File: config.mk
export PLATFORM = asap7
export DESIGN_NAME = mtm_alu_resp_receiver_flat
export DESIGN_NICKNAME = d
export VERILOG_FILES = /design/src/rtl/mtm_alu_resp_receiver_if.sv /design/src/rtl/mtm_alu_resp_receiver.sv /design/src/flat_wrapper.sv
export SDC_FILE = /design/constraint.sdc
export NUM_CORES = 1
export LEC_CHECK = 0
export BUFFER_PORTS_ARGS = -buffer_cell BUFx2_ASAP7_75t_R
export CAP_MARGIN = 20
export CORE_ASPECT_RATIO = 1.75
export CORE_MARGIN = 1
export CORE_UTILIZATION = 45
export CORNER = BC
export CTS_CLUSTER_DIAMETER = 50
export DETAILED_ROUTE_END_ITERATION = 8
export GPL_TIMING_DRIVEN = 0
export PLACE_DENSITY = 0.69
export SYNTH_ARGS = -nofsm -noshare
export SYNTH_HDL_FRONTEND = slang
export SYNTH_SLANG_ARGS = --single-unit
File: constraint.sdc
# times in ps, capacitances in fF
create_clock -name clk -period 623 [get_ports clk]
set_input_delay 93.45 -clock clk [delete_from_list [all_inputs] [get_ports clk]]
set_output_delay 93.45 -clock clk [all_outputs]
set_load 3 [all_outputs]
File: src/rtl/mtm_alu_resp_receiver_if.sv
// Response-side bundle of the MTM ALU receiver: the serial line coming in
// and the decoded response fields going out.
//
// Handshake: there is no ready. res_valid and proto_err are single-cycle
// pulses, never high together; a consumer must capture on the cycle res_valid
// is high. The res_* data fields hold their values until the next res_valid.
interface mtm_alu_resp_receiver_if;
    logic        sin;
    logic        res_valid;
    logic        res_err;
    logic [31:0] res_c;
    logic [3:0]  res_flags;
    logic [2:0]  res_crc;
    logic        res_crc_ok;
    logic [5:0]  res_err_flags;
    logic        res_par_ok;
    logic        proto_err;
    logic [1:0]  dbg_state;

    // Line driver / response consumer side.
    modport master (
        output sin,
        input  res_valid, res_err, res_c, res_flags, res_crc, res_crc_ok,
        input  res_err_flags, res_par_ok, proto_err, dbg_state
    );

    // Receiver side.
    modport slave (
        input  sin,
        output res_valid, res_err, res_c, res_flags, res_crc, res_crc_ok,
        output res_err_flags, res_par_ok, proto_err, dbg_state
    );
endinterface

File: src/rtl/mtm_alu_resp_receiver.sv
// MTM ALU response receiver: deserializes 11-bit packets from the ALU serial
// output, reassembles result frames (DATA_PKTS data bytes + CTL) or error
// frames (single CTL), checks framing, sequence, CRC3 and parity, and reports
// each decoded response with a one-cycle res_valid pulse.
module mtm_alu_resp_receiver #(
    parameter int unsigned DATA_PKTS = 4,
    parameter logic [2:0]  CRC_INIT  = 3'b000
) (
    input  logic                   clk,
    input  logic                   rst,
    mtm_alu_resp_receiver_if.slave bus
);

    localparam int CNT_W = (DATA_PKTS < 1) ? 1 : $clog2(DATA_PKTS + 1);
    localparam logic [CNT_W-1:0] CNT_MAX = CNT_W'(DATA_PKTS);

    typedef enum logic [1:0] {
        ST_IDLE = 2'd0,
        ST_TYPE = 2'd1,
        ST_DATA = 2'd2,
        ST_STOP = 2'd3
    } state_t;

    // CRC3, polynomial x^3+x+1, fed MSB first starting from CRC_INIT.
    function automatic logic [2:0] crc3(input logic [36:0] msg,
                                        input logic [2:0]  init);
        logic [2:0] crc;
        logic       fb;
        crc = init;
        for (int i = 36; i >= 0; i--) begin
            fb  = crc[2] ^ msg[i];
            crc = {crc[1], crc[0] ^ fb, fb};
        end
        return crc;
    endfunction

    // Packet deserializer state.
    state_t           state_q, state_d;
    logic             type_q, type_d;
    logic [2:0]       bit_cnt_q, bit_cnt_d;
    logic [7:0]       byte_q, byte_d;

    // Frame reassembly state.
    logic [CNT_W-1:0] pkt_cnt_q, pkt_cnt_d;
    logic [31:0]      c_q, c_d;

    // Registered outputs.
    logic             res_valid_q, res_valid_d;
    logic             res_err_q, res_err_d;
    logic [31:0]      res_c_q, res_c_d;
    logic [3:0]       res_flags_q, res_flags_d;
    logic [2:0]       res_crc_q, res_crc_d;
    logic             res_crc_ok_q, res_crc_ok_d;
    logic [5:0]       res_err_flags_q, res_err_flags_d;
    logic             res_par_ok_q, res_par_ok_d;
    logic             proto_err_q, proto_err_d;

    // CRC over the completed frame as seen in STOP: C, a zero pad bit and the
    // four flags of the CTL byte just received.
    logic [2:0]       crc_calc;

    // Frame CRC is evaluated combinationally from the assembled C and flags.
    always_comb begin
        crc_calc = crc3({c_q, 1'b0, byte_q[6:3]}, CRC_INIT);
    end

    // Next-state logic: bit sampling, packet evaluation at the stop bit and
    // frame reassembly.
    always_comb begin
        state_d         = state_q;
        type_d          = type_q;
        bit_cnt_d       = bit_cnt_q;
        byte_d          = byte_q;
        pkt_cnt_d       = pkt_cnt_q;
        c_d             = c_q;
        res_valid_d     = 1'b0;
        proto_err_d     = 1'b0;
        res_err_d       = res_err_q;
        res_c_d         = res_c_q;
        res_flags_d     = res_flags_q;
        res_crc_d       = res_crc_q;
        res_crc_ok_d    = res_crc_ok_q;
        res_err_flags_d = res_err_flags_q;
        res_par_ok_d    = res_par_ok_q;

        case (state_q)
            ST_IDLE: begin
                if (!bus.sin) begin
                    state_d = ST_TYPE;
                end
            end

            ST_TYPE: begin
                type_d    = bus.sin;
                bit_cnt_d = 3'd7;
                state_d   = ST_DATA;
            end

            ST_DATA: begin
                byte_d = {byte_q[6:0], bus.sin};
                if (bit_cnt_q == 3'd0) begin
                    state_d = ST_STOP;
                end else begin
                    bit_cnt_d = bit_cnt_q - 3'd1;
                end
            end

            ST_STOP: begin
                // Back to IDLE unconditionally so a start bit on the very
                // next cycle is caught.
                state_d = ST_IDLE;
                if (!bus.sin) begin
                    // Broken stop bit: drop the packet and the partial frame.
                    proto_err_d = 1'b1;
                    pkt_cnt_d   = '0;
                end else if (!type_q) begin
                    if (pkt_cnt_q < CNT_MAX) begin
                        c_d       = {c_q[23:0], byte_q};
                        pkt_cnt_d = pkt_cnt_q + CNT_W'(1);
                    end else begin
                        // One DATA packet too many.
                        proto_err_d = 1'b1;
                        pkt_cnt_d   = '0;
                    end
                end else if ((pkt_cnt_q == CNT_MAX) && !byte_q[7]) begin
                    // Result frame.
                    res_valid_d  = 1'b1;
                    res_err_d    = 1'b0;
                    res_c_d      = c_q;
                    res_flags_d  = byte_q[6:3];
                    res_crc_d    = byte_q[2:0];
                    res_crc_ok_d = (crc_calc == byte_q[2:0]);
                    pkt_cnt_d    = '0;
                end else if ((pkt_cnt_q == '0) && byte_q[7]) begin
                    // Error frame: a lone CTL packet.
                    res_valid_d     = 1'b1;
                    res_err_d       = 1'b1;
                    res_err_flags_d = byte_q[6:1];
                    res_par_ok_d    = ~^byte_q;
                    pkt_cnt_d       = '0;
                end else begin
                    // CTL at the wrong place in the sequence.
                    proto_err_d = 1'b1;
                    pkt_cnt_d   = '0;
                end
            end

            default: begin
                state_d = ST_IDLE;
            end
        endcase
    end

    // All state and outputs registered; asynchronous reset clears everything.
    always_ff @(posedge clk or posedge rst) begin
        if (rst) begin
            state_q         <= ST_IDLE;
            type_q          <= 1'b0;
            bit_cnt_q       <= 3'd0;
            byte_q          <= 8'd0;
            pkt_cnt_q       <= '0;
            c_q             <= 32'd0;
            res_valid_q     <= 1'b0;
            res_err_q       <= 1'b0;
            res_c_q         <= 32'd0;
            res_flags_q     <= 4'd0;
            res_crc_q       <= 3'd0;
            res_crc_ok_q    <= 1'b0;
            res_err_flags_q <= 6'd0;
            res_par_ok_q    <= 1'b0;
            proto_err_q     <= 1'b0;
        end else begin
            state_q         <= state_d;
            type_q          <= type_d;
            bit_cnt_q       <= bit_cnt_d;
            byte_q          <= byte_d;
            pkt_cnt_q       <= pkt_cnt_d;
            c_q             <= c_d;
            res_valid_q     <= res_valid_d;
            res_err_q       <= res_err_d;
            res_c_q         <= res_c_d;
            res_flags_q     <= res_flags_d;
            res_crc_q       <= res_crc_d;
            res_crc_ok_q    <= res_crc_ok_d;
            res_err_flags_q <= res_err_flags_d;
            res_par_ok_q    <= res_par_ok_d;
            proto_err_q     <= proto_err_d;
        end
    end

    assign bus.res_valid     = res_valid_q;
    assign bus.res_err       = res_err_q;
    assign bus.res_c         = res_c_q;
    assign bus.res_flags     = res_flags_q;
    assign bus.res_crc       = res_crc_q;
    assign bus.res_crc_ok    = res_crc_ok_q;
    assign bus.res_err_flags = res_err_flags_q;
    assign bus.res_par_ok    = res_par_ok_q;
    assign bus.proto_err     = proto_err_q;
    assign bus.dbg_state     = state_q;

endmodule

File: src/flat_wrapper.sv
// flat-port wrapper written by rule: the top's interface ports become plain ports
module mtm_alu_resp_receiver_flat 
#(
    parameter int unsigned DATA_PKTS = 4,
    parameter logic [2:0]  CRC_INIT  = 3'b000
)
  (clk, rst, bus_sin, bus_res_valid, bus_res_err, bus_res_c, bus_res_flags, bus_res_crc, bus_res_crc_ok, bus_res_err_flags, bus_res_par_ok, bus_proto_err, bus_dbg_state);
  mtm_alu_resp_receiver_if bus_i ();
  input  logic clk;
  input  logic rst;
  input wire logic [$bits(bus_i.sin)-1:0] bus_sin;
  output wire logic [$bits(bus_i.res_valid)-1:0] bus_res_valid;
  output wire logic [$bits(bus_i.res_err)-1:0] bus_res_err;
  output wire logic [$bits(bus_i.res_c)-1:0] bus_res_c;
  output wire logic [$bits(bus_i.res_flags)-1:0] bus_res_flags;
  output wire logic [$bits(bus_i.res_crc)-1:0] bus_res_crc;
  output wire logic [$bits(bus_i.res_crc_ok)-1:0] bus_res_crc_ok;
  output wire logic [$bits(bus_i.res_err_flags)-1:0] bus_res_err_flags;
  output wire logic [$bits(bus_i.res_par_ok)-1:0] bus_res_par_ok;
  output wire logic [$bits(bus_i.proto_err)-1:0] bus_proto_err;
  output wire logic [$bits(bus_i.dbg_state)-1:0] bus_dbg_state;
  assign bus_i.sin = bus_sin;
  assign bus_res_valid = bus_i.res_valid;
  assign bus_res_err = bus_i.res_err;
  assign bus_res_c = bus_i.res_c;
  assign bus_res_flags = bus_i.res_flags;
  assign bus_res_crc = bus_i.res_crc;
  assign bus_res_crc_ok = bus_i.res_crc_ok;
  assign bus_res_err_flags = bus_i.res_err_flags;
  assign bus_res_par_ok = bus_i.res_par_ok;
  assign bus_proto_err = bus_i.proto_err;
  assign bus_dbg_state = bus_i.dbg_state;
  mtm_alu_resp_receiver #(.DATA_PKTS(DATA_PKTS), .CRC_INIT(CRC_INIT)) u_core (.clk(clk), .rst(rst), .bus(bus_i));
endmodule
==> results_dict.tcl, run 1 <==
set metrics [dict create \
    status "completed" \
    share_seq_of_total_power_pct 23.8 \
    clock_latency_ps 52 \
    fin_nets 635 \
    avgSynthCellArea_um2 0.157 \
    min_period_ps 293 \
    switching_share_pct 40.7 \
    track_usage_pct 7.97 \
    grt_pass1_vias 4386 \
    mostFrequentLayoutCells "DFFASRHQNx1, TIEHIx1, BUFx2" \
    cts_setup_buffers 0 \
    h-tree-depth 3 \
    pwr-share-clk_pct 11.2 \
    die_area_um2 220 \
    syn2layout_area_growth_pct 20.4 \
    dpl_worst_slack_ps 337 \
    mappedNetlistArea_um2 73.4 \
    antenna_cells 0 \
    endpoint_kind "flop" \
    cts_tree "built" \
    initial_utilization_pct 45.6 \
    grt_setup_unrepaired "no" \
    die_y_um 18.9 \
    holdBufCountCts 0 \
    cap_violations 0 \
    io_pins 55 \
    worstMarginPinSlew_ps 104 \
    intPower_mw 0.786 \
    die_w_um 11.7 \
    clock_skew_ps 5.29 \
    synth_seq_cells 99 \
    setup_ws_ps 330 \
    cts_resized 0 \
    rows 62 \
    portBuffers 54 \
    wl_mm 1.38 \
    finalHoldViolations 0 \
    yosysTopAreaCell "DFFASRHQNx1" \
    cp.required_ps 662 \
    power.density_nw_per_um2 15000 \
    cts.sinks 99 \
    grt_max_degree 45 \
    critPathKind "flop to flop" \
    final_cell_area_um2 88.3 \
    synthTopCellsByArea "DFFASRHQNx1, OA21x2, NAND2x1, XNOR2x2, AOI21x1" \
    via_per_inst 5.90 \
    wl_per_cell_um 1.82 \
    synthDominantCellAreaShare_pct 51.2 \
    drtIter0Drc 120 \
    gp_congestion 0.570 \
    clk_pin_slew_ps 25 \
    setup_viol 0 \
    postPlaceCellArea_um2 85.9 \
    dpl.hpwl_mm 1.07 \
    path_max_fanout 5 \
    ir_drop_v 0.00679 \
    syn_inst 467 \
    slew_violations 0 \
    drive_gt1_share_pct 31.6 \
    timing.setup.tns_ps 0 \
    clockBufferDepth 2 \
    p_comb_share_pct 65.0 \
    max-slew-margin-rel_pct 67.5 \
    core_um2 161 \
    cts_root_buf "BUFx4" \
    start_kind "flop" \
    timing.hold.ws_ps 46.0 \
    grt_pass1_wl_mm 2.22 \
    seq_area_frac_synth_pct 51.2 \
    cts_buffers 9 \
    fin_crit_sh_pct 47.0 \
    vias 4489 \
    ys.warnings.count 1 \
    drc 0 \
    min-delay-path-class "flop to flop" \
    switching_power_mw 0.541 \
    grt_overflow 0 \
    worstPathArrival_ps 331 \
    fmax_mhz 3420 \
    first_pass_iters 3 \
    antenna_left 0 \
    cellLeakagePower_nw 48.8 \
    synth_cell_types 27 \
]
cells in the mapped netlist:
cell type / instances
OR3x1: 3
XNOR2x2: 28
OAI21x1: 2
XNOR2x1: 22
AO32x1: 1
XOR2x1: 1
AO22x2: 1
OR2x2: 1
MAJx2: 1
AO21x1: 8
INVx1: 63
AND2x2: 5
TIEHIx1: 1
DFFASRHQNx1: 99
BUFx6f: 1
XOR2x2: 8
NAND2x1: 53
AND3x1: 42
OA21x2: 52
AND4x1: 1
AOI21x1: 36
OR4x1: 1
NOR2x1: 4
AO221x1: 1
NAND3x1: 1
BUFx2: 30
OA211x2: 1
power by group through the flow:
stage	Clock, mW	Sequential, mW	Combinational [mW]
after floorplan	0	0.314	0.789
after global placement	0	0.324	0.849
after detailed placement	0	0.323	0.860
after CTS	0.150	0.316	0.865
after global routing	0.158	0.319	0.892
final	0.149	0.316	0.863
metal layers:
layer	global-route usage (%)	wire, um	vias up
M2	15.0	433	2578
M5	2.46	38	0
M6	0	0	0
M1	-	-	1664
M3	18.9	829	196
M7	0	0	-
M4	1.99	80	51
worst max-delay path, stage by stage, from the launching register on:
cell and delay [ps]:
DFFASRHQNx1 65, XOR2x1 26, XNOR2x1 20, XNOR2x1 21, XNOR2x1 24, XNOR2x1 24
XNOR2x1 24, XNOR2x1 22, OR3x1 24, NAND2x1 9, AO22x2 16
registers in the layout (all words and copies together), names as in the netlist, 2 cells and up:
| register | flops |
|---|---|
| u_core.bus.res_c | 32 |
| u_core.c_q | 32 |
| u_core.byte_q | 8 |
| u_core.bus.res_err_flags | 6 |
| u_core.bus.res_flags | 4 |
| u_core.bit_cnt_q | 3 |
| u_core.bus.res_crc | 3 |
| u_core.pkt_cnt_q | 3 |
| u_core.bus.dbg_state | 2 |
worst paths after layout:
kind | from | end | slack [ps] | depth (start not counted)
max | u_core.c_q[19] | u_core.bus.res_crc_ok | 330 | 10
min | u_core.c_q[25] | u_core.c_q[25] | 46 | 1
max reg2reg | u_core.c_q[19] | u_core.bus.res_crc_ok | 330 | 10
min reg2reg | u_core.c_q[25] | u_core.c_q[25] | 46 | 1
max in group asynchronous | rst | u_core.bus.res_c[8] | 488 | 3
min in group asynchronous | rst | u_core.bus.res_par_ok | 61 | 2
area by class of cell:
cell class	count	area [um2]
multi-input cells	273	30.7
fillers	851	72.6
tie cells	99	4.33
well taps	124	3.62
clock buffers	10	1.15
clock inverters	6	1.30
inverters	63	2.77
repair buffers	56	4.58
flip-flops and latches	99	37.5
plain buffers	31	2.33
metrics by stage:
| step | total power [mW] | utilization [%] | instances |
|---|---|---|---|
| after detailed placement | 1.18 | 53.4 | 745 |
| after global routing | 1.37 | 54.9 | 761 |
| after global placement | 1.17 | 53.0 | 743 |
| after floorplan | 1.10 | - | 565 |
| after CTS | 1.33 | 54.9 | 761 |
| final | 1.33 | 54.9 | 761 |
logic make-up (layout without fill, tap and decap cells):
| logic type | count (synthesis) | count (layout) | synth area share, % |
|---|---|---|---|
| flops | 99 | 99 | 51.2 |
| compound gates | 102 | 102 | 14.9 |
| other cells | 1 | 99 | 0.0596 |
| simple gates | 111 | 111 | 13.4 |
| fa+ha+maj | 1 | 1 | 0.179 |
| buf+inv | 94 | 166 | 6.94 |
| xor+xnor | 59 | 59 | 13.4 |
Note: power is estimated with default switching activity, not from simulation.
==> inputs of run 2 (changes only) <==
==> constraint.sdc (replaced) <==
# times in ps, capacitances in fF
create_clock -name clk -period 300 [get_ports clk]
set_input_delay 45 -clock clk [delete_from_list [all_inputs] [get_ports clk]]
set_output_delay 45 -clock clk [all_outputs]
set_load 3 [all_outputs]
==> run 2 against run 1 <==
Compared with the run above: worst setup slack got worse by 320 ps; critical path depth stayed put; core utilization grew 0.091 points; maximum frequency is 0.95% higher; global-route usage did not move; non-clock buffer count increased by 1.
==> results_dict.tcl, run 2 (same netlist as run 1, synthesis figures left out) <==
set metrics [dict create \
    min_period_ps 290 \
    dpl.hpwl_mm 1.07 \
    grt_pass1_wl_mm 2.22 \
    power.density_nw_per_um2 31200 \
    first_pass_iters 3 \
    cellLeakagePower_nw 49.0 \
    holdCritStartpoint "bus_sin" \
    core_um2 161 \
    fin_crit_sh_pct 96.6 \
    cts_resized 0 \
    drtIter0Drc 115 \
    worstPathArrival_ps 329 \
    die_area_um2 220 \
    ir_drop_v 0.0141 \
    reg2reg_to "u_core.bus.res_crc_ok" \
    min-delay-path-class "primary input to flop" \
    clock_latency_ps 52 \
    grt_max_degree 45 \
    syn2layout_area_growth_pct 20.6 \
    timing.setup.tns_ps 0 \
    initial_utilization_pct 45.6 \
    intPower_mw 1.64 \
    cp.required_ps 339 \
    r2r-start "u_core.c_q[20]" \
    track_usage_pct 7.97 \
    cts_root_buf "BUFx4" \
    grt_setup_unrepaired "no" \
    r2r_cells 10 \
    r2r_setup_slack_ps 10 \
    clockBufferDepth 2 \
    io_pins 55 \
    clock_skew_ps 5.01 \
    p_comb_share_pct 65.2 \
    fin_nets 636 \
    h-tree-depth 3 \
    endpoint_kind "flop" \
    cap_violations 0 \
    share_seq_of_total_power_pct 23.7 \
    gp_congestion 0.570 \
    min_to "u_core.byte_q[0]" \
    antenna_left 0 \
    mostFrequentLayoutCells "DFFASRHQNx1, TIEHIx1, BUFx2" \
    grt_overflow 0 \
    critPathLaunch "u_core.c_q[20]" \
    worstMarginPinSlew_ps 104 \
    drc 0 \
    die_w_um 11.7 \
    switching_share_pct 40.8 \
    portBuffers 54 \
    vias 4499 \
    pwr-share-clk_pct 11.2 \
    fin_total_pwr_mw 2.76 \
    slew_violations 0 \
    status "completed" \
    clk_pin_slew_ps 23 \
    setup_viol 0 \
    die_y_um 18.9 \
    rows 62 \
    cts.sinks 99 \
    fmax_mhz 3450 \
    cts_buffers 9 \
    antenna_cells 0 \
    finalHoldViolations 0 \
    final_cell_area_um2 88.5 \
    via_per_inst 5.90 \
    cts_tree "built" \
    grt_pass1_vias 4386 \
    holdBufCountCts 0 \
    wl_per_cell_um 1.82 \
    start_kind "flop" \
    holdPathStages 2 \
    switching_power_mw 1.13 \
    max-slew-margin-rel_pct 67.5 \
    postPlaceCellArea_um2 85.9 \
    path_max_fanout 5 \
    wl_mm 1.39 \
    drive_gt1_share_pct 31.7 \
    critPathKind "flop to flop" \
]
-- run 2: changes by cell type in the layout (fill, tap and decap cells not counted), sizes merged --
cell	delta
BUF	+1
-- run 2: how the worst max path moves through the flow --
stage	to	slack, ps
2_1_floorplan	u_core.bus.res_crc_ok	28
3_3_place_gp	u_core.bus.res_c[14]	11
3_5_place_dp	u_core.bus.res_crc_ok	14
4_1_cts	u_core.bus.res_crc_ok	7
5_1_grt	u_core.bus.res_crc_ok	4
6_report	u_core.bus.res_crc_ok	10
-- run 2: area by class of cell --
class | count | area [um2]
fill | 853 | 72.4
sequential | 99 | 37.5
multi-input combinational | 273 | 30.7
timing repair buffer | 57 | 4.72
tie | 99 | 4.33
tap | 124 | 3.62
inverter | 63 | 2.77
buffer | 31 | 2.33
clock inverter | 6 | 1.30
clock buffer | 10 | 1.15
-- run 2: through the flow --
| step | instances | hold slack [ps] | setup WS, ps | util (%) |
|---|---|---|---|---|
| 3_3_place_gp | 743 | 44.8 | 11.0 | 53.0 |
| 3_5_place_dp | 745 | 45.3 | 13.6 | 53.4 |
| 6_report | 762 | 9.34 | 10.1 | 55.0 |
| 2_1_floorplan | 565 | 43.2 | 28.0 | - |
| 5_1_grt | 762 | 6.74 | 3.61 | 55.0 |
| 4_1_cts | 761 | 8.37 | 7.17 | 54.9 |
-- run 2: power groups by stage --
stage	Combinational, mW	Clock (mW)	Sequential (mW)
after global routing	1.86	0.327	0.660
final	1.80	0.309	0.653
after global placement	1.76	0	0.673
after detailed placement	1.79	0	0.670
after CTS	1.80	0.312	0.657
after floorplan	1.64	0	0.652
-- run 2: critical path: stages, from the launching register on --
cell and delay, ps:
DFFASRHQNx1 64, XOR2x2 33, XNOR2x1 17, XNOR2x1 20
XNOR2x1 23, XNOR2x1 25, XNOR2x1 22, XOR2x2 24
OR3x1 22, NAND2x1 9, AO22x2 16
-- run 2: layer usage --
layer / vias to the layer above / wire length (um) / global-route usage [%]
M2: 2599 / 434 / 15.0
M7: - / 0 / 0
M5: 0 / 37 / 2.46
M3: 187 / 833 / 18.9
M6: 0 / 0 / 0
M4: 47 / 81 / 1.99
M1: 1666 / - / -
-- run 2: what timing repair did --
| action | in CTS | in global routing |
|---|---|---|
| endpoints found under the hold margin | 0 | 0 |
| setup buffers | 0 | 1 |
| endpoints found under the setup margin | 0 | 1 |
